--- src/rtl/viterbi_acs_if.sv ---
// Symbol-in / traceback-out bundle between the Viterbi ACS stage and its neighbours.
// The master drives received symbols; the slave (ACS stage) returns handshake and traceback data.
interface viterbi_acs_if #(
    parameter int PM_W = 6
);
    logic            in_valid;
    logic [1:0]      in_sym;
    logic            in_ready;
    logic            en_tbck;
    logic [1:0]      sel_node;
    logic [1:0]      bck_prv_st_00;
    logic [1:0]      bck_prv_st_01;
    logic [1:0]      bck_prv_st_10;
    logic [1:0]      bck_prv_st_11;
    logic [PM_W-1:0] best_metric;

    modport master (
        output in_valid, in_sym,
        input  in_ready, en_tbck, sel_node, best_metric,
        input  bck_prv_st_00, bck_prv_st_01, bck_prv_st_10, bck_prv_st_11
    );

    modport slave (
        input  in_valid, in_sym,
        output in_ready, en_tbck, sel_node, best_metric,
        output bck_prv_st_00, bck_prv_st_01, bck_prv_st_10, bck_prv_st_11
    );
endinterface

--- src/rtl/viterbi_acs.sv ---
// Add-compare-select and survivor storage for a K=3, rate-1/2 hard-decision Viterbi decoder.
// Accepts FRAME symbols, picks the best end state, then replays decisions newest-first.
module viterbi_acs #(
    parameter int FRAME = 8,
    parameter int PM_W  = 6
) (
    input  logic        clk,
    input  logic        rst,
    viterbi_acs_if.slave bus
);
    localparam int              PTR_W  = $clog2(FRAME);
    localparam logic [PTR_W-1:0] LAST  = PTR_W'(FRAME - 1);
    localparam logic [PM_W-1:0] PM_MAX = '1;

    typedef enum logic [1:0] {ST_ACS, ST_BEST, ST_TBCK} state_t;

    state_t           state, state_next;
    logic             in_ready, en_tbck, accept;
    logic [PM_W-1:0]  pm      [4];
    logic [PM_W-1:0]  pm_next [4];
    logic [1:0]       dec_next [4];
    logic [PTR_W-1:0] wr_ptr, rd_ptr, rd_addr;
    logic [7:0]       surv [FRAME];
    logic [7:0]       rd_data;
    logic [1:0]       best_node;
    logic [PM_W-1:0]  best_pm;
    logic [1:0]       sel_node;
    logic [PM_W-1:0]  best_metric;
    logic [7:0]       bck;

    function automatic logic [1:0] branch_metric(input logic [1:0] sym, input logic [1:0] p,
                                                 input logic u);
        logic [1:0] diff;
        diff = sym ^ {u ^ p[1] ^ p[0], u ^ p[0]};
        return {1'b0, diff[1]} + {1'b0, diff[0]};
    endfunction

    function automatic logic [PM_W-1:0] sat_add(input logic [PM_W-1:0] a, input logic [1:0] b);
        logic [PM_W:0] sum;
        sum = {1'b0, a} + (PM_W + 1)'(b);
        return sum[PM_W] ? PM_MAX : sum[PM_W-1:0];
    endfunction

    // Returns {chosen predecessor, new metric}; strict compare keeps the lower predecessor on ties.
    function automatic logic [PM_W+1:0] acs_node(input logic [1:0] n, input logic [1:0] sym,
                                                 input logic [PM_W-1:0] pm_lo,
                                                 input logic [PM_W-1:0] pm_hi);
        logic [1:0]      p_lo, p_hi;
        logic [PM_W-1:0] c_lo, c_hi;
        p_lo = {n[0], 1'b0};
        p_hi = {n[0], 1'b1};
        c_lo = sat_add(pm_lo, branch_metric(sym, p_lo, n[1]));
        c_hi = sat_add(pm_hi, branch_metric(sym, p_hi, n[1]));
        if (c_hi < c_lo) return {p_hi, c_hi};
        return {p_lo, c_lo};
    endfunction

    always_comb begin
        for (int n = 0; n < 4; n++) begin
            {dec_next[n], pm_next[n]} = acs_node(2'(n), bus.in_sym, pm[(n % 2) * 2],
                                                 pm[(n % 2) * 2 + 1]);
        end
    end

    always_comb begin
        best_node = 2'd0;
        best_pm   = pm[0];
        for (int s = 1; s < 4; s++) begin
            if (pm[s] < best_pm) begin
                best_pm   = pm[s];
                best_node = 2'(s);
            end
        end
    end

    // NOTE: every output of a combinational block gets a default first so no path infers a latch.
    always_comb begin
        state_next = state;
        in_ready   = 1'b0;
        en_tbck    = 1'b0;
        case (state)
            ST_ACS: begin
                in_ready = 1'b1;
                if (bus.in_valid && wr_ptr == LAST) state_next = ST_BEST;
            end
            ST_BEST: state_next = ST_TBCK;
            ST_TBCK: begin
                en_tbck = 1'b1;
                if (rd_ptr == '0) state_next = ST_ACS;
            end
            default: state_next = ST_ACS;
        endcase
    end

    assign accept  = bus.in_valid & in_ready;
    assign rd_addr = (state == ST_BEST) ? LAST : rd_ptr - 1'b1;
    assign rd_data = surv[rd_addr];

    // NOTE: state registers use non-blocking assignments so all flops update from pre-edge values.
    always_ff @(posedge clk) begin
        if (rst) state <= ST_ACS;
        else     state <= state_next;
    end

    // NOTE: survivor RAM has no reset; every entry is written before a replay can read it.
    always_ff @(posedge clk) begin
        if (accept) surv[wr_ptr] <= {dec_next[0], dec_next[1], dec_next[2], dec_next[3]};
    end

    always_ff @(posedge clk) begin
        if (rst) begin
            pm[0]       <= '0;
            pm[1]       <= PM_MAX;
            pm[2]       <= PM_MAX;
            pm[3]       <= PM_MAX;
            wr_ptr      <= '0;
            rd_ptr      <= '0;
            sel_node    <= 2'd0;
            best_metric <= '0;
            bck         <= '0;
        end else begin
            case (state)
                ST_ACS: begin
                    if (accept) begin
                        pm     <= pm_next;
                        wr_ptr <= (wr_ptr == LAST) ? '0 : wr_ptr + 1'b1;
                    end
                end
                ST_BEST: begin
                    sel_node    <= best_node;
                    best_metric <= best_pm;
                    rd_ptr      <= LAST;
                    bck         <= rd_data;
                end
                ST_TBCK: begin
                    if (rd_ptr != '0) begin
                        rd_ptr <= rd_ptr - 1'b1;
                        bck    <= rd_data;
                    end else begin
                        // Frame done: metrics restart from the known encoder state 00.
                        pm[0]  <= '0;
                        pm[1]  <= PM_MAX;
                        pm[2]  <= PM_MAX;
                        pm[3]  <= PM_MAX;
                        wr_ptr <= '0;
                    end
                end
                default: ;
            endcase
        end
    end

    assign bus.in_ready      = in_ready;
    assign bus.en_tbck       = en_tbck;
    assign bus.sel_node      = sel_node;
    assign bus.best_metric   = best_metric;
    assign bus.bck_prv_st_00 = bck[7:6];
    assign bus.bck_prv_st_01 = bck[5:4];
    assign bus.bck_prv_st_10 = bck[3:2];
    assign bus.bck_prv_st_11 = bck[1:0];
endmodule

--- src/flat_wrapper.sv ---
// flat-port wrapper written by rule: the top's interface ports become plain ports
module viterbi_acs_flat 
#(
    parameter int FRAME = 8,
    parameter int PM_W  = 6
)
  (clk, rst, bus_in_valid, bus_in_sym, bus_in_ready, bus_en_tbck, bus_sel_node, bus_best_metric, bus_bck_prv_st_00, bus_bck_prv_st_01, bus_bck_prv_st_10, bus_bck_prv_st_11);
  viterbi_acs_if #(.PM_W(PM_W)) bus_i ();
  input  logic clk;
  input  logic rst;
  input wire logic [$bits(bus_i.in_valid)-1:0] bus_in_valid;
  input wire logic [$bits(bus_i.in_sym)-1:0] bus_in_sym;
  output wire logic [$bits(bus_i.in_ready)-1:0] bus_in_ready;
  output wire logic [$bits(bus_i.en_tbck)-1:0] bus_en_tbck;
  output wire logic [$bits(bus_i.sel_node)-1:0] bus_sel_node;
  output wire logic [$bits(bus_i.best_metric)-1:0] bus_best_metric;
  output wire logic [$bits(bus_i.bck_prv_st_00)-1:0] bus_bck_prv_st_00;
  output wire logic [$bits(bus_i.bck_prv_st_01)-1:0] bus_bck_prv_st_01;
  output wire logic [$bits(bus_i.bck_prv_st_10)-1:0] bus_bck_prv_st_10;
  output wire logic [$bits(bus_i.bck_prv_st_11)-1:0] bus_bck_prv_st_11;
  assign bus_i.in_valid = bus_in_valid;
  assign bus_i.in_sym = bus_in_sym;
  assign bus_in_ready = bus_i.in_ready;
  assign bus_en_tbck = bus_i.en_tbck;
  assign bus_sel_node = bus_i.sel_node;
  assign bus_best_metric = bus_i.best_metric;
  assign bus_bck_prv_st_00 = bus_i.bck_prv_st_00;
  assign bus_bck_prv_st_01 = bus_i.bck_prv_st_01;
  assign bus_bck_prv_st_10 = bus_i.bck_prv_st_10;
  assign bus_bck_prv_st_11 = bus_i.bck_prv_st_11;
  viterbi_acs #(.FRAME(FRAME), .PM_W(PM_W)) u_core (.clk(clk), .rst(rst), .bus(bus_i));
endmodule
--- config.mk ---
export PLATFORM = asap7
export DESIGN_NAME = viterbi_acs_flat
export DESIGN_NICKNAME = d
export VERILOG_FILES = /design/src/rtl/viterbi_acs_if.sv /design/src/rtl/viterbi_acs.sv /design/src/flat_wrapper.sv
export SDC_FILE = /design/constraint.sdc
export NUM_CORES = 1
export LEC_CHECK = 0
export BUFFER_PORTS_ARGS = -buffer_cell BUFx2_ASAP7_75t_R
export CAP_MARGIN = 20
export CORE_MARGIN = 2
export CORE_UTILIZATION = 50
export CORNER = WC
export DETAILED_ROUTE_END_ITERATION = 10
export PLACE_DENSITY = 0.69
export RECOVER_POWER = 100
export SLEW_MARGIN = 30
export SYNTH_ARGS = -nofsm -noshare
export SYNTH_HDL_FRONTEND = slang
export SYNTH_SLANG_ARGS = --single-unit
--- constraint.sdc ---
# times in ps, capacitances in fF
create_clock -name clk -period 840 [get_ports clk]
set_input_delay 42 -clock clk [delete_from_list [all_inputs] [get_ports clk]]
set_output_delay 42 -clock clk [all_outputs]
set_load 0.5 [all_outputs]
After elaboration in Yosys (flattened, before gate mapping)

Memories as Yosys holds them, arrays and structs flattened.
Index checks and enable logic that the tools add are counted.

Magnitude comparators: 7
Equal/unequal tests: 8
Bitwise operators: 4
Reductions and logical operators: 9
Add/sub/neg operators: 14
Muxes and demuxes: 45

Operators by type and width:

| operator            | count |
|---|---|
| $mux 8              | 9 |
| $mux 6              | 11 |
| $add 6x2->7         | 8 |
| $mux 24             | 2 |
| $pmux 24 s2         | 1 |
| $lt 6x6->1          | 7 |
| $pmux 8 s2          | 1 |
| $mux 3              | 5 |
| $pmux 3 s2          | 2 |
| $mux 1              | 9 |
| $add 1x1->2         | 4 |
| $mux 2              | 4 |
| $ne 2x1->1 const B  | 4 |
| $pmux 2 s3          | 1 |
| $reduce_and 2->1    | 2 |
| $reduce_bool 2->1   | 2 |
| $add 3x1->3 const B | 1 |
| $eq 3x3->1 const B  | 1 |
| $logic_not 3->1     | 1 |
| $reduce_and 3->1    | 1 |
| $reduce_bool 3->1   | 1 |
| $sub 3x1->3 const B | 1 |
| $eq 2x1->1 const B  | 1 |
| $eq 2x2->1 const B  | 1 |
| other kinds (6)     | 7 |

Register bits: 48
Input bits: 5
Output and inout bits: 18
Word-level logic and storage cells: 98
RAM bits: 64
Memories kept: 1

Memories:

| name        | depth | width | read ports | clocked after memory_dff | write ports | line              | source |
|---|---|---|---|---|---|---|---|
| u_core.surv | 8     | 8     | 1          | 0                        | 1           | viterbi_acs.sv:23 | `logic [7:0] surv [FRAME];` |

Longest topological paths before layout

Gate-level depths: netlist of run 1.

Depth after elaboration: 9
Depth in mapped cells: 17
Gate-level depth less buffers: 16

Worst setup path after synthesis of run 1

No wires, ideal clock.

Kind: register to register
From: reg u_core.pm[7] (netlist bit)
To: reg u_core.pm[3] (netlist bit)
Arrival: 773.0 ps
Period minus slack after synthesis: 802.9 ps
Path slack: 37.1 ps
Required time: 810.1 ps
Cell stages (with the launch flop): 18
Setup time: 29.9 ps
Path buffers: 3
Cell sequence: DFFHQNx1 -> BUFx2 -> INVx1 -> FAx1 -> OR3x1 -> OR3x1 -> NAND2x1 -> AND2x2 -> MAJx2 -> MAJx2 -> MAJx2 -> AO32x1 -> AO21x1 -> BUFx2 -> BUFx2 -> AO21x1 -> AO32x1 -> NAND2x1

Longest elaborated chain between the ends: 7

RTL lines:

| element                | line               | source |
|---|---|---|
| from (decl)            | viterbi_acs.sv:19  | `logic [PM_W-1:0] pm [4];` |
| from (signal assigned) | viterbi_acs.sv:125 | `pm <= pm_next;` |
| $add 6x2->7 *          | viterbi_acs.sv:40  | `sum = {1'b0, a} + (PM_W + 1)'(b);` |
| $mux 6 *               | viterbi_acs.sv:41  | `return sum[PM_W] ? PM_MAX : sum[PM_W-1:0];` |
| $lt 6x6->1             | viterbi_acs.sv:54  | `if (c_hi < c_lo) return {p_hi, c_hi};` |
| $mux 1                 | viterbi_acs.sv:54  |  |
| $mux 8 *               | viterbi_acs.sv:55  | `return {p_lo, c_lo};` |
| $mux 24 *              | viterbi_acs.sv:124 | `if (accept) begin` |
| $pmux 24 s2 *          | viterbi_acs.sv:122 | `case (state)` |

Every way passes the cells marked *; elsewhere a longest branch is shown, timed or not. The select of a mux whose other input is x is not followed.
A chain may end at the register's enable or synchronous reset.

Worst setup path in the final report of run 1

From: reg u_core.pm[14] (netlist bit)
To: reg u_core.best_metric[2], in the netlist u_core.bus.best_metric[2]

Longest elaborated chain between the ends: 6

RTL lines:

| element              | line               | source |
|---|---|---|
| $lt 6x6->1           | viterbi_acs.sv:69  | `if (pm[s] < best_pm) begin` |
| $mux 6 *             | viterbi_acs.sv:69  |  |
| $lt 6x6->1           | viterbi_acs.sv:69  |  |
| $mux 6 *             | viterbi_acs.sv:69  |  |
| $lt 6x6->1           | viterbi_acs.sv:69  |  |
| $mux 6 *             | viterbi_acs.sv:69  |  |
| to (signal assigned) | viterbi_acs.sv:131 | `best_metric <= best_pm;` |
| to (decl)            | viterbi_acs.sv:28  | `logic [PM_W-1:0] best_metric;` |

Every way passes the cells marked *; elsewhere a longest branch is shown, timed or not.

==> results of run 1 <==
area by class of cell:
type | instances | share of cell area, %
Inverter | 71 | 3.55
Clock buffer | 9 | 1.01
Clock inverter | 7 | 1.52
Sequential cell | 77 | 24.6
Tie cell | 2 | 0.0958
Multi-Input combinational cell | 549 | 61.9
Tap cell | 96 | 3.07
Timing Repair Buffer | 53 | 4.23
power groups by stage:
stage | registers (mW) | clock network, mW | logic (mW)
2_1_floorplan | 0.115 | 0 | 0.110
3_3_place_gp | 0.117 | 0 | 0.120
3_5_place_dp | 0.117 | 0 | 0.121
4_1_cts | 0.113 | 0.0583 | 0.122
5_1_grt | 0.114 | 0.0611 | 0.127
6_report | 0.113 | 0.0577 | 0.123
tightest hold or removal path: cells and delay by family:
family,cells,cell delay [ps]
buf+inv,1,41
simple gates,1,12
compound gates,1,44
layer usage:
layer	wire (um)	GRT usage, %	vias up
M7	0	0	-
M6	0	0	0
M5	22	1.28	0
M4	175	1.99	29
M3	954	15.8	417
M2	750	17.4	3726
M1	-	-	2600
flip-flops by register name (all words and copies together), names as in the netlist:
name,cells
u_core.pm,24
u_core.bck,5
u_core.state,2
u_core.rd_ptr,3
u_core.wr_ptr,3
u_core.bus.best_metric,6
u_core.bus.sel_node,2
u_core.surv,32
final timing paths:
kind / from / endpoint / slack [ps] / depth (start not counted)
setup / recovery: u_core.pm[14] / u_core.bus.best_metric[2] / 20 / 13
hold / removal: bus_in_valid / u_core.pm[8] / 14 / 3
setup reg to reg: u_core.pm[14] / u_core.bus.best_metric[2] / 20 / 13
hold reg to reg: u_core.bus.best_metric[4] / u_core.bus.best_metric[4] / 90 / 1
cells in the final DEF, fill, tap and decap left out, types with 4 or more instances in the layout:
master	netlist	routed
NAND2x1	88	88
DFFHQNx1	77	77
AO21x1	66	67
INVx1	65	65
OA21x2	61	61
BUFx2	39	53
NOR2x1	40	40
OR3x1	37	37
AND2x2	36	36
OR2x2	29	29
MAJx2	24	24
AND3x1	22	22
AOI21x1	20	20
OAI21x1	15	15
OA211x2	14	14
AO32x1	14	14
AO221x1	12	12
OR4x1	12	12
XNOR2x2	11	11
BUFx4	0	9
AND4x1	6	6
FAx1	6	6
AO221x2	5	5
OAI22x1	5	5
INVx2	4	4
XOR2x2	4	4
logic make-up (layout without fill, tap and decap cells):
kind of cell,after synthesis,after routing,share of synthesized area [%]
adders and majority gates,30,30,5.06
xor gates and xnor gates,15,15,2.79
AOI/OAI and AO/OA,222,222,28.1
other,1,2,0.0506
and+or+nand+nor,282,282,29.5
buffers and inverters,119,140,8.46
DFF,77,77,26.0
per-stage QoR:
step / instances / cell area [um2] / power (mW) / hold WS, ps
2_1_floorplan: 747 / 86.4 / 0.224 / 82.5
4_1_cts: 864 / 91.3 / 0.293 / 8.66
3_3_place_gp: 848 / 89.0 / 0.237 / 85.4
3_5_place_dp: 848 / 89.0 / 0.238 / 88.3
6_report: 864 / 91.3 / 0.294 / 14.4
5_1_grt: 864 / 91.3 / 0.302 / 8.91
==> qor_table.md, run 1 <==
| Metric | This run | Unit |
|---|---|---|
| Prevailing post-synth register cell | DFFHQNx1 | - |
| Switching component of the power | 0.108 | mW |
| Final period utilization | 97.7 | % |
| Number of global-route vias before repair | 6089 | - |
| Buffers inserted during post-CTS setup optimization | 0 | - |
| Synthesis-to-finish area growth | 5.71 | % |
| Fmax | 1.22 | GHz |
| Relative slew slack | 39.2 | % |
| Part of the total power dissipated in the clock network | 19.6 | % |
| Portion of total power attributed to sequential cells | 38.6 | % |
| Worst Path Max Fanout | 11 | - |
| Cell row count | 48 | - |
| Detailed-route DRC error count | 0 | - |
| Chip width | 17.1 | um |
| Overall track demand over capacity in global routing | 7.59 | % |
| Total core area | 169 | um2 |
| Longest individual stage delay on the worst path | 109 | ps |
| Routed len/inst | 2.20 | um |
| Deepest level of the CTS H-tree | 3 | - |
| Main area contributors after synthesis | DFFHQNx1, NAND2x1, OA21x2 | - |
| Maximum Capacitance Violations | 0 | - |
| Maximum buffer depth of the clock tree | 2 | - |
| Leakage power | 1150 | nW |
| Ordered list of cells on the worst path | INVx2 > OA222x2 > NOR3x1 > OA21x2 > OA211x2 > OR4x1 > AO21x1 > AO21x1 > NAND3x1 > AND5x1 > AO221x2 > AND4x1 > AO221x2 | - |
| CTS buffer count | 9 | - |
| Total of endpoints with negative setup slack in the final report | 0 | - |
| Critical-path top delay cell | DFFHQNx1 | - |
| Distinct cell type count after synthesis | 45 | - |
| Share of the yosys chip area belonging to registers | 26.0 | % |
| Most frequently used cell type in the post-synthesis netlist | NAND2x1 | - |
| Port Buffer Count | 20 | - |
| Clock transition at the registers of the reported paths | 45 | ps |
| Asr flop ratio synth | 0 | % |
| Pin count of the biggest net entering global routing | 28 | - |
| Antenna diodes | 0 | - |
| Tightest Hold Check Type | in -> reg | - |
| Combinational cell fraction of total power | 41.8 | % |
| Net count, final | 774 | - |
| Number of instances in the synthesized netlist | 746 | - |
| Net Sw Frac | 36.7 | % |
| Register Area | 22.5 | um2 |
| Nature of the critical path startpoint | flop | - |
| Setup Skew | 8.08 | ps |
| I/O pin total | 23 | - |
| Fillers | 962 | - |
| Initial Util | 51.0 | % |
| Post_cts resized | 0 | - |
| Arrival time at the worst endpoint | 897 | ps |
| Residual antenna-violating net count after detailed routing | 0 | - |
| Endpoints failing hold | 0 | - |
| Post-Route Setup TNS | 0 | ps |
| Summed instance area of the synthesized netlist | 86.4 | um2 |
| Seq cells post-synth | 77 | - |
| Fin. max-slew vios | 0 | - |
| Die outline height | 17.1 | um |
| Gpl congestion | 0.599 | - |
| Result of the run | completed | - |
| Clock tree from TritonCTS | done | - |
| Class of the most critical setup path | reg -> reg | - |
| Required time of the critical path | 917 | ps |
| Min setup slack post-route | 19.7 | ps |
| Clock root buffer | BUFx4 | - |
| Number of detailed-routing iterations run before antenna repair | 3 | - |
| Area share of the leading cell type in the synthesized netlist | 26.0 | % |
| Area of the multi-input gates | 56.6 | um2 |
| Wire length of the first global-routing pass | 2980 | um |
| Family with the most delay on the worst path | compound AO/OA/AOI/OAI gates | - |
| Library cell with the largest summed area after synthesis | DFFHQNx1 | - |
| Total number of yosys warnings | 1 | - |
| Setup repair after global routing missed its margin | no | - |
| Kind of end point of the critical path | flop | - |
| Area of the die | 294 | um2 |
| Half-perimeter wire length after detailed placement | 1480 | um |
| # hold bufs at CTS | 0 | - |
| Proportion of layout cells with a drive suffix above 1 | 35.0 | % |
| Final standard cell utilization of the core | 53.9 | % |
| Post-route minimum period | 820 | ps |
| Worst Path Buf+Inv | 1 | - |
| # clock sinks | 77 | - |
| Clock latency on the worst-skew pair | 99 | ps |
| Place WS | 37.1 | ps |
| Peak ir drop on the vdd network | 1030 | uV |
| Initial drt markers | 185 | - |
| Total power divided by cell area | 3220 | nW/um2 |
| Routed via count | 6772 | - |
| Sum of routed wire length over all layers | 1900 | um |
| Actual transition at the worst max-transition pin | 195 | ps |
| Syn Area/Cell | 0.116 | um2 |
| Average via count per standard cell | 7.84 | - |
| Internal power summed over all cells | 0.185 | mW |
| Global-route congestion overflow total | 0 | - |
| Cell types with the highest counts after synthesis | NAND2x1, DFFHQNx1, AO21x1, INVx1, OA21x2 | - |
Note: power is estimated with default switching activity, not from simulation.
==> inputs of run 2 (changes only) <==
--- a/config.mk
+++ b/config.mk
@@ -5,6 +5,7 @@
 export SDC_FILE = /design/constraint.sdc
 export NUM_CORES = 1
 export LEC_CHECK = 0
+export ABC_AREA = 1
 export BUFFER_PORTS_ARGS = -buffer_cell BUFx2_ASAP7_75t_R
 export CAP_MARGIN = 20
 export CORE_MARGIN = 2
==> qor_table.md, run 2 <==
| Metric | This run | Unit |
|---|---|---|
| Result of the run | completed | - |
| Total of endpoints with negative setup slack in the final report | 0 | - |
| Seq cells post-synth | 77 | - |
| Leakage power | 1230 | nW |
| CTS buffer count | 9 | - |
| Maximum Capacitance Violations | 0 | - |
| Total core area | 184 | um2 |
| Arrival time at the worst endpoint | 881 | ps |
| Cell types with the highest counts after synthesis | INVx1, NOR2x1, NAND2x1, AO21x1, DFFHQNx1 | - |
| Routed via count | 6983 | - |
| Setup Skew | 7.15 | ps |
| Actual transition at the worst max-transition pin | 206 | ps |
| Initial drt markers | 146 | - |
| End point of the most critical hold path | u_core.bus.best_metric[2] | - |
| Antenna diodes | 0 | - |
| Top Layer Used | M5 | - |
| Die outline height | 17.7 | um |
| Worst-case hold slack | 14.5 | ps |
| Synthesis-to-finish area growth | 6.19 | % |
| Area share of the leading cell type in the synthesized netlist | 23.8 | % |
| Required time of the critical path | 917 | ps |
| Library cell with the largest summed area after synthesis | DFFHQNx1 | - |
| Total power divided by cell area | 2930 | nW/um2 |
| Number of cells on the worst hold path | 2 | - |
| Sum of routed wire length over all layers | 1910 | um |
| Critical register-to-register path startpoint | u_core.pm[16] | - |
| Number of instances in the synthesized netlist | 854 | - |
| Kind of end point of the critical path | flop | - |
| Nature of the critical path startpoint | flop | - |
| Prevailing post-synth register cell | DFFHQNx1 | - |
| Deepest level of the CTS H-tree | 3 | - |
| Routed len/inst | 1.94 | um |
| Number of detailed-routing iterations run before antenna repair | 4 | - |
| Gpl congestion | 0.567 | - |
| Clock root buffer | BUFx4 | - |
| Peak ir drop on the vdd network | 1020 | uV |
| Post-route minimum period | 804 | ps |
| Relative slew slack | 35.5 | % |
| Fin. max-slew vios | 0 | - |
| Detailed-route DRC error count | 0 | - |
| Most frequent standard cell in the layout excluding fill and tap cells | INVx1 | - |
| Proportion of layout cells with a drive suffix above 1 | 24.7 | % |
| M2 WL | 822 | um |
| Half-perimeter wire length after detailed placement | 1520 | um |
| Pin count of the biggest net entering global routing | 20 | - |
| Total power | 0.293 | mW |
| Total number of yosys warnings | 1 | - |
| Final period utilization | 95.7 | % |
| Clock tree from TritonCTS | done | - |
| Chip width | 17.7 | um |
| Global-route congestion overflow total | 0 | - |
| Most frequently used cell type in the post-synthesis netlist | INVx1 | - |
| Area of the die | 314 | um2 |
| Class of the most critical setup path | reg -> reg | - |
| Clock latency on the worst-skew pair | 97 | ps |
| Syn Area/Cell | 0.110 | um2 |
| Distinct cell type count after synthesis | 40 | - |
| Wire length of the first global-routing pass | 3060 | um |
| Main area contributors after synthesis | DFFHQNx1, NOR2x1, NAND2x1 | - |
| Largest register by flop count | u_core.surv | - |
| I/O pin total | 23 | - |
| Fmax | 1.24 | GHz |
| Endpoints failing hold | 0 | - |
| Asr flop ratio synth | 0 | % |
| Biggest registers after layout | u_core.surv: 32 flops, u_core.pm: 24 flops, u_core.bus.best_metric: 6 flops | - |
| Depth of the worst register-to-register path | 20 | - |
| Worst Path Max Fanout | 9 | - |
| Tightest Hold Check Type | in -> reg | - |
| Number of global-route vias before repair | 6167 | - |
| Startpoint of the worst hold path | rst | - |
| Overall track demand over capacity in global routing | 7.31 | % |
| Share of the yosys chip area belonging to registers | 23.8 | % |
| Average via count per standard cell | 7.10 | - |
| # clock sinks | 77 | - |
| Maximum buffer depth of the clock tree | 2 | - |
| Initial Util | 51.1 | % |
| Post_cts resized | 0 | - |
| Residual antenna-violating net count after detailed routing | 0 | - |
| Leading cell types in the layout, fill and taps excluded | INVx1, NOR2x1, NAND2x1, AO21x1, DFFHQNx1 | - |
| Final standard cell utilization of the core | 54.2 | % |
| Largest register FFs | 32 | - |
| End of the worst register-to-register path | u_core.bus.sel_node[0] | - |
| Routed wl M3 | 894 | um |
| Cell row count | 50 | - |
| Clock transition at the registers of the reported paths | 42 | ps |
| DR WL M4 | 162 | um |
| Summed instance area of the synthesized netlist | 94.2 | um2 |
| Port Buffer Count | 20 | - |
| Reg-to-reg slack, setup | 36 | ps |
| Setup repair after global routing missed its margin | no | - |
| Net count, final | 890 | - |
==> run 2: cell count changes after synthesis, moves of 8 or more <==
| cell | change |
|---|---|
| AO21x1 | +17 |
| OR4x1 | -12 |
| MAJx2 | -21 |
| OAI21x1 | +43 |
| AOI21x1 | +29 |
| AO32x1 | -8 |
| OR3x1 | -19 |
| INVx1 | +43 |
| AND3x1 | +13 |
| NOR2x1 | +65 |
| XNOR2x2 | -11 |
| AO221x1 | -9 |
| OR2x2 | -27 |
==> run 2: critical path, stage by stage, from the launching register on <==
cell,delay [ps]
DFFHQNx1,128
OAI22x1,49
AND2x4,42
INVx2,19
OAI21x1,22
BUFx3,46
BUFx2,34
NAND2x1,13
AOI21x1,28
AOI21x1,23
AOI21x1,28
BUFx2,63
INVx1,45
OAI21x1,38
AOI21x1,25
NOR2x1,26
NOR2x1,33
NAND3x2,41
NAND2x2,27
NOR2x1,17
OA21x2,34
==> run 2: timing repair <==
item,4_1_cts,5_1_grt
setup buffers,5,3
pin swaps,1,1
hold buffers,1,0
hold endpoints to repair,3,0
setup endpoints to repair,6,7
cloned,0,0
==> run 2: logic make-up after synthesis <==
family          after synthesis  synth area share [%]
fa+ha+maj                     9                  1.72
buf+inv                     170                  10.5
compound gates              289                  33.2
simple gates                298                  29.0
flops                        77                  23.8
other cells                   1                0.0464
xor+xnor                     10                  1.70
==> run 2: power breakdown <==
part           switching [mW]  internal, mW  total, mW
Combinational          0.0654        0.0513      0.118
Sequential            0.00801         0.102      0.110
Clock                  0.0332        0.0317     0.0650
Total                   0.107         0.185      0.293
==> run 2: layout make-up <==
cell class              instances  area [um2]
repair buffers                 59        4.48
flip-flops and latches         77        22.5
tie cells                       2      0.0875
inverters                     124        5.83
well taps                     100        2.92
fillers                      1065        84.4
multi-input cells             606        61.8
clock inverters                 4       0.816
clock buffers                  12        1.63
==> run 2: worst max path at each step <==
| stage | from | cells after the start | end | slack [ps] |
|---|---|---|---|---|
| floorplan | u_core.pm[12] | 19 | u_core.bus.sel_node[0] | 75 |
| global placement | u_core.pm[20] | 18 | u_core.bus.best_metric[3] | 14 |
| detailed placement | u_core.pm[20] | 18 | u_core.bus.best_metric[3] | -6 |
| CTS | u_core.pm[23] | 20 | u_core.bus.best_metric[3] | 5 |
| global route | u_core.pm[23] | 20 | u_core.bus.sel_node[0] | 2 |
| finish | u_core.pm[16] | 20 | u_core.bus.sel_node[0] | 36 |
==> run 2: through the flow <==
stage,cell area (um2),TNS (ps),setup WS (ps),instances
final,100,0,36.1,984
after global routing,100,0,2.35,984
after CTS,99.7,0,5.37,981
after detailed placement,96.8,-16.8,-5.55,959
after global placement,96.8,0,14.0,959
after floorplan,94.2,0,74.8,855
==> run 2: layer usage <==
layer,vias to the layer above,track usage (%)
M7,-,0
M6,0,0
M5,0,1.34
M4,25,1.38
M3,333,14.2
M2,3786,18.3
M1,2839,-
==> inputs of run 3 (changes only) <==
--- a/config.mk
+++ b/config.mk
@@ -8,11 +8,12 @@
 export ABC_AREA = 1
 export BUFFER_PORTS_ARGS = -buffer_cell BUFx2_ASAP7_75t_R
 export CAP_MARGIN = 20
+export CORE_ASPECT_RATIO = 0.75
 export CORE_MARGIN = 2
 export CORE_UTILIZATION = 50
 export CORNER = WC
 export DETAILED_ROUTE_END_ITERATION = 10
-export PLACE_DENSITY = 0.69
+export PLACE_DENSITY = 0.71
 export RECOVER_POWER = 100
 export SLEW_MARGIN = 30
 export SYNTH_ARGS = -nofsm -noshare
==> constraint.sdc (replaced) <==
# times in ps, capacitances in fF
create_clock -name clk -period 734 [get_ports clk]
set_input_delay 36.7 -clock clk [delete_from_list [all_inputs] [get_ports clk]]
set_output_delay 36.7 -clock clk [all_outputs]
set_load 0.5 [all_outputs]
==> qor_table.md, run 3 (same netlist as run 2, synthesis figures left out) <==
| Metric | This run | Unit |
|---|---|---|
| Total power divided by cell area | 3270 | nW/um2 |
| Relative slew slack | 45.5 | % |
| Net Sw Frac | 37.4 | % |
| Cell Count, Final, Fillers Out | 1028 | - |
| Post-route minimum period | 727 | ps |
| Post-Route Setup TNS | 0 | ps |
| Combinational cell fraction of total power | 42.7 | % |
| Port Buffer Count | 20 | - |
| DR WL M4 | 268 | um |
| Place WS | -4.21 | ps |
| Antenna diodes | 0 | - |
| Nature of the critical path startpoint | flop | - |
| M2 WL | 850 | um |
| Setup Skew | 7.64 | ps |
| Clock transition at the registers of the reported paths | 43 | ps |
| Half-perimeter wire length after detailed placement | 1640 | um |
| Largest register FFs | 32 | - |
| Routed wl M3 | 896 | um |
| Total power | 0.347 | mW |
| # clock sinks | 77 | - |
| Net count, final | 948 | - |
| Pin count of the biggest net entering global routing | 24 | - |
| Global-route congestion overflow total | 0 | - |
| Maximum Capacitance Violations | 0 | - |
| I/O pin total | 23 | - |
| Wire length of the first global-routing pass | 3220 | um |
| Number of global-route vias before repair | 6517 | - |
| Class of the most critical setup path | reg -> reg | - |
| Clock latency on the worst-skew pair | 99 | ps |
| Internal power summed over all cells | 0.216 | mW |
| Gpl congestion | 0.593 | - |
| Area of the die | 315 | um2 |
| Biggest registers after layout | u_core.surv: 32 flops, u_core.pm: 24 flops, u_core.bus.best_metric: 6 flops | - |
| Clock root buffer | BUFx4 | - |
| Required time of the critical path | 812 | ps |
| Setup repair after global routing missed its margin | yes | - |
| Part of the total power dissipated in the clock network | 21.2 | % |
| Kind of end point of the critical path | flop | - |
| Initial Util | 51.4 | % |
| Final period utilization | 99.1 | % |
| Leading cell types in the layout, fill and taps excluded | INVx1, NOR2x1, BUFx2, AO21x1, NAND2x1 | - |
| Synthesis-to-finish area growth | 12.4 | % |
| Proportion of layout cells with a drive suffix above 1 | 32.0 | % |
| Total core area | 183 | um2 |
| Leakage power | 1390 | nW |
| Sum of routed wire length over all layers | 2060 | um |
| Switching component of the power | 0.130 | mW |
| Most frequent standard cell in the layout excluding fill and tap cells | INVx1 | - |
| Worst Path Max Fanout | 5 | - |
| Average via count per standard cell | 7.22 | - |
| Actual transition at the worst max-transition pin | 174 | ps |
| First element of the critical path | u_core.pm[16] | - |
| Clock tree from TritonCTS | done | - |
| Deepest level of the CTS H-tree | 3 | - |
| Chip width | 19.8 | um |
| Die outline height | 15.9 | um |
| Portion of total power attributed to sequential cells | 36.1 | % |
| Worst-case hold slack | 8.15 | ps |
| Min setup slack post-route | 6.79 | ps |
| Arrival time at the worst endpoint | 806 | ps |
| Peak ir drop on the vdd network | 2490 | uV |
| Endpoints failing hold | 0 | - |
| CTS buffer count | 9 | - |
| Total of endpoints with negative setup slack in the final report | 0 | - |
| Routed via count | 7426 | - |
| Number of detailed-routing iterations run before antenna repair | 4 | - |
| Startpoint of the worst hold path | rst | - |
| Maximum buffer depth of the clock tree | 2 | - |
| Residual antenna-violating net count after detailed routing | 0 | - |
| Detailed-route DRC error count | 0 | - |
| Routed len/inst | 2.00 | um |
| Cell row count | 43 | - |
| Overall track demand over capacity in global routing | 7.88 | % |
| Critical register-to-register path startpoint | u_core.pm[16] | - |
| Fin. max-slew vios | 0 | - |
| Largest register by flop count | u_core.surv | - |
| Initial drt markers | 171 | - |
| Tightest Hold Check Type | in -> reg | - |
| Cell total after placement | 984 | - |
| Result of the run | completed | - |
| Fmax | 1.38 | GHz |
## run 3: changes by cell type in the layout (fill, tap and decap cells not counted), moves of 6 or more
cell	before	now
INVx1	109	103
BUFx2	56	87
NOR2x1	105	96
NOR2x2	1	10
BUFx6f	2	12
BUFx3	2	17
## run 3: routing by layer
layer | global-route usage [%] | vias up | share of wire [%]
M7 | 0 | - | 0
M3 | 14.0 | 423 | 44
M5 | 1.56 | 3 | 1.9
M4 | 2.00 | 34 | 13
M6 | 0 | 0 | 0.097
M1 | - | 2952 | -
M2 | 20.8 | 4014 | 41
## run 3: final timing paths
| kind | end | slack (ps) | cells past startpoint |
|---|---|---|---|
| worst max-delay path | u_core.bus.sel_node[0] | 7 | 20 |
| worst min-delay path | u_core.bus.best_metric[4] | 8 | 2 |
| worst max register to register | u_core.bus.sel_node[0] | 7 | 20 |
| worst min register to register | u_core.surv[7][4] | 79 | 1 |
## run 3: per-stage QoR
step	utilization, %	instance area (um2)
finish	57.8	106
global route	57.8	106
CTS	56.5	103
detailed placement	54.5	99.8
global placement	54.5	99.8
floorplan	-	94.6
## run 3: timing repair
action / 4_1_cts / 5_1_grt
resized for setup: 11 / 26
pin swaps: 11 / 21
gates cloned: 1 / 1
endpoints found under the hold margin: 3 / 0
hold buffers: 1 / 0
setup buffers: 10 / 13
setup endpoints to repair: 6 / 10
## run 3: power by group through the flow
stage	registers (mW)	clock network [mW]	logic, mW
6_report	0.125	0.0735	0.148
5_1_grt	0.126	0.0769	0.156
4_1_cts	0.125	0.0737	0.145
3_5_place_dp	0.130	0	0.142
3_3_place_gp	0.130	0	0.141
2_1_floorplan	0.128	0	0.125
## run 3: cell type report
class	count	area (um2)
flip-flops and latches	77	22.5
tie cells	2	0.0875
multi-input cells	606	63.0
repair buffers	117	9.70
fillers	1046	77.2
inverters	124	5.98
well taps	86	2.51
clock inverters	6	0.846
clock buffers	10	1.36
## run 3: critical path, stage by stage (launching register included)
cell and delay (ps):
DFFHQNx1 109, BUFx6f 39, NAND2x2 12, NAND3x1 27, NOR2x1 25, AOI21x1 30
BUFx6f 39, NAND2x2 19, NAND2x1 27, NOR2x1 21, OAI21x1 41, NAND2x1 23
OAI21x1 31, BUFx6f 41, NOR2x2 16, OAI21x1 35, OAI21x1 30, AOI21x1 57
NAND2x2 31, NOR2x1 18, OA21x2 32
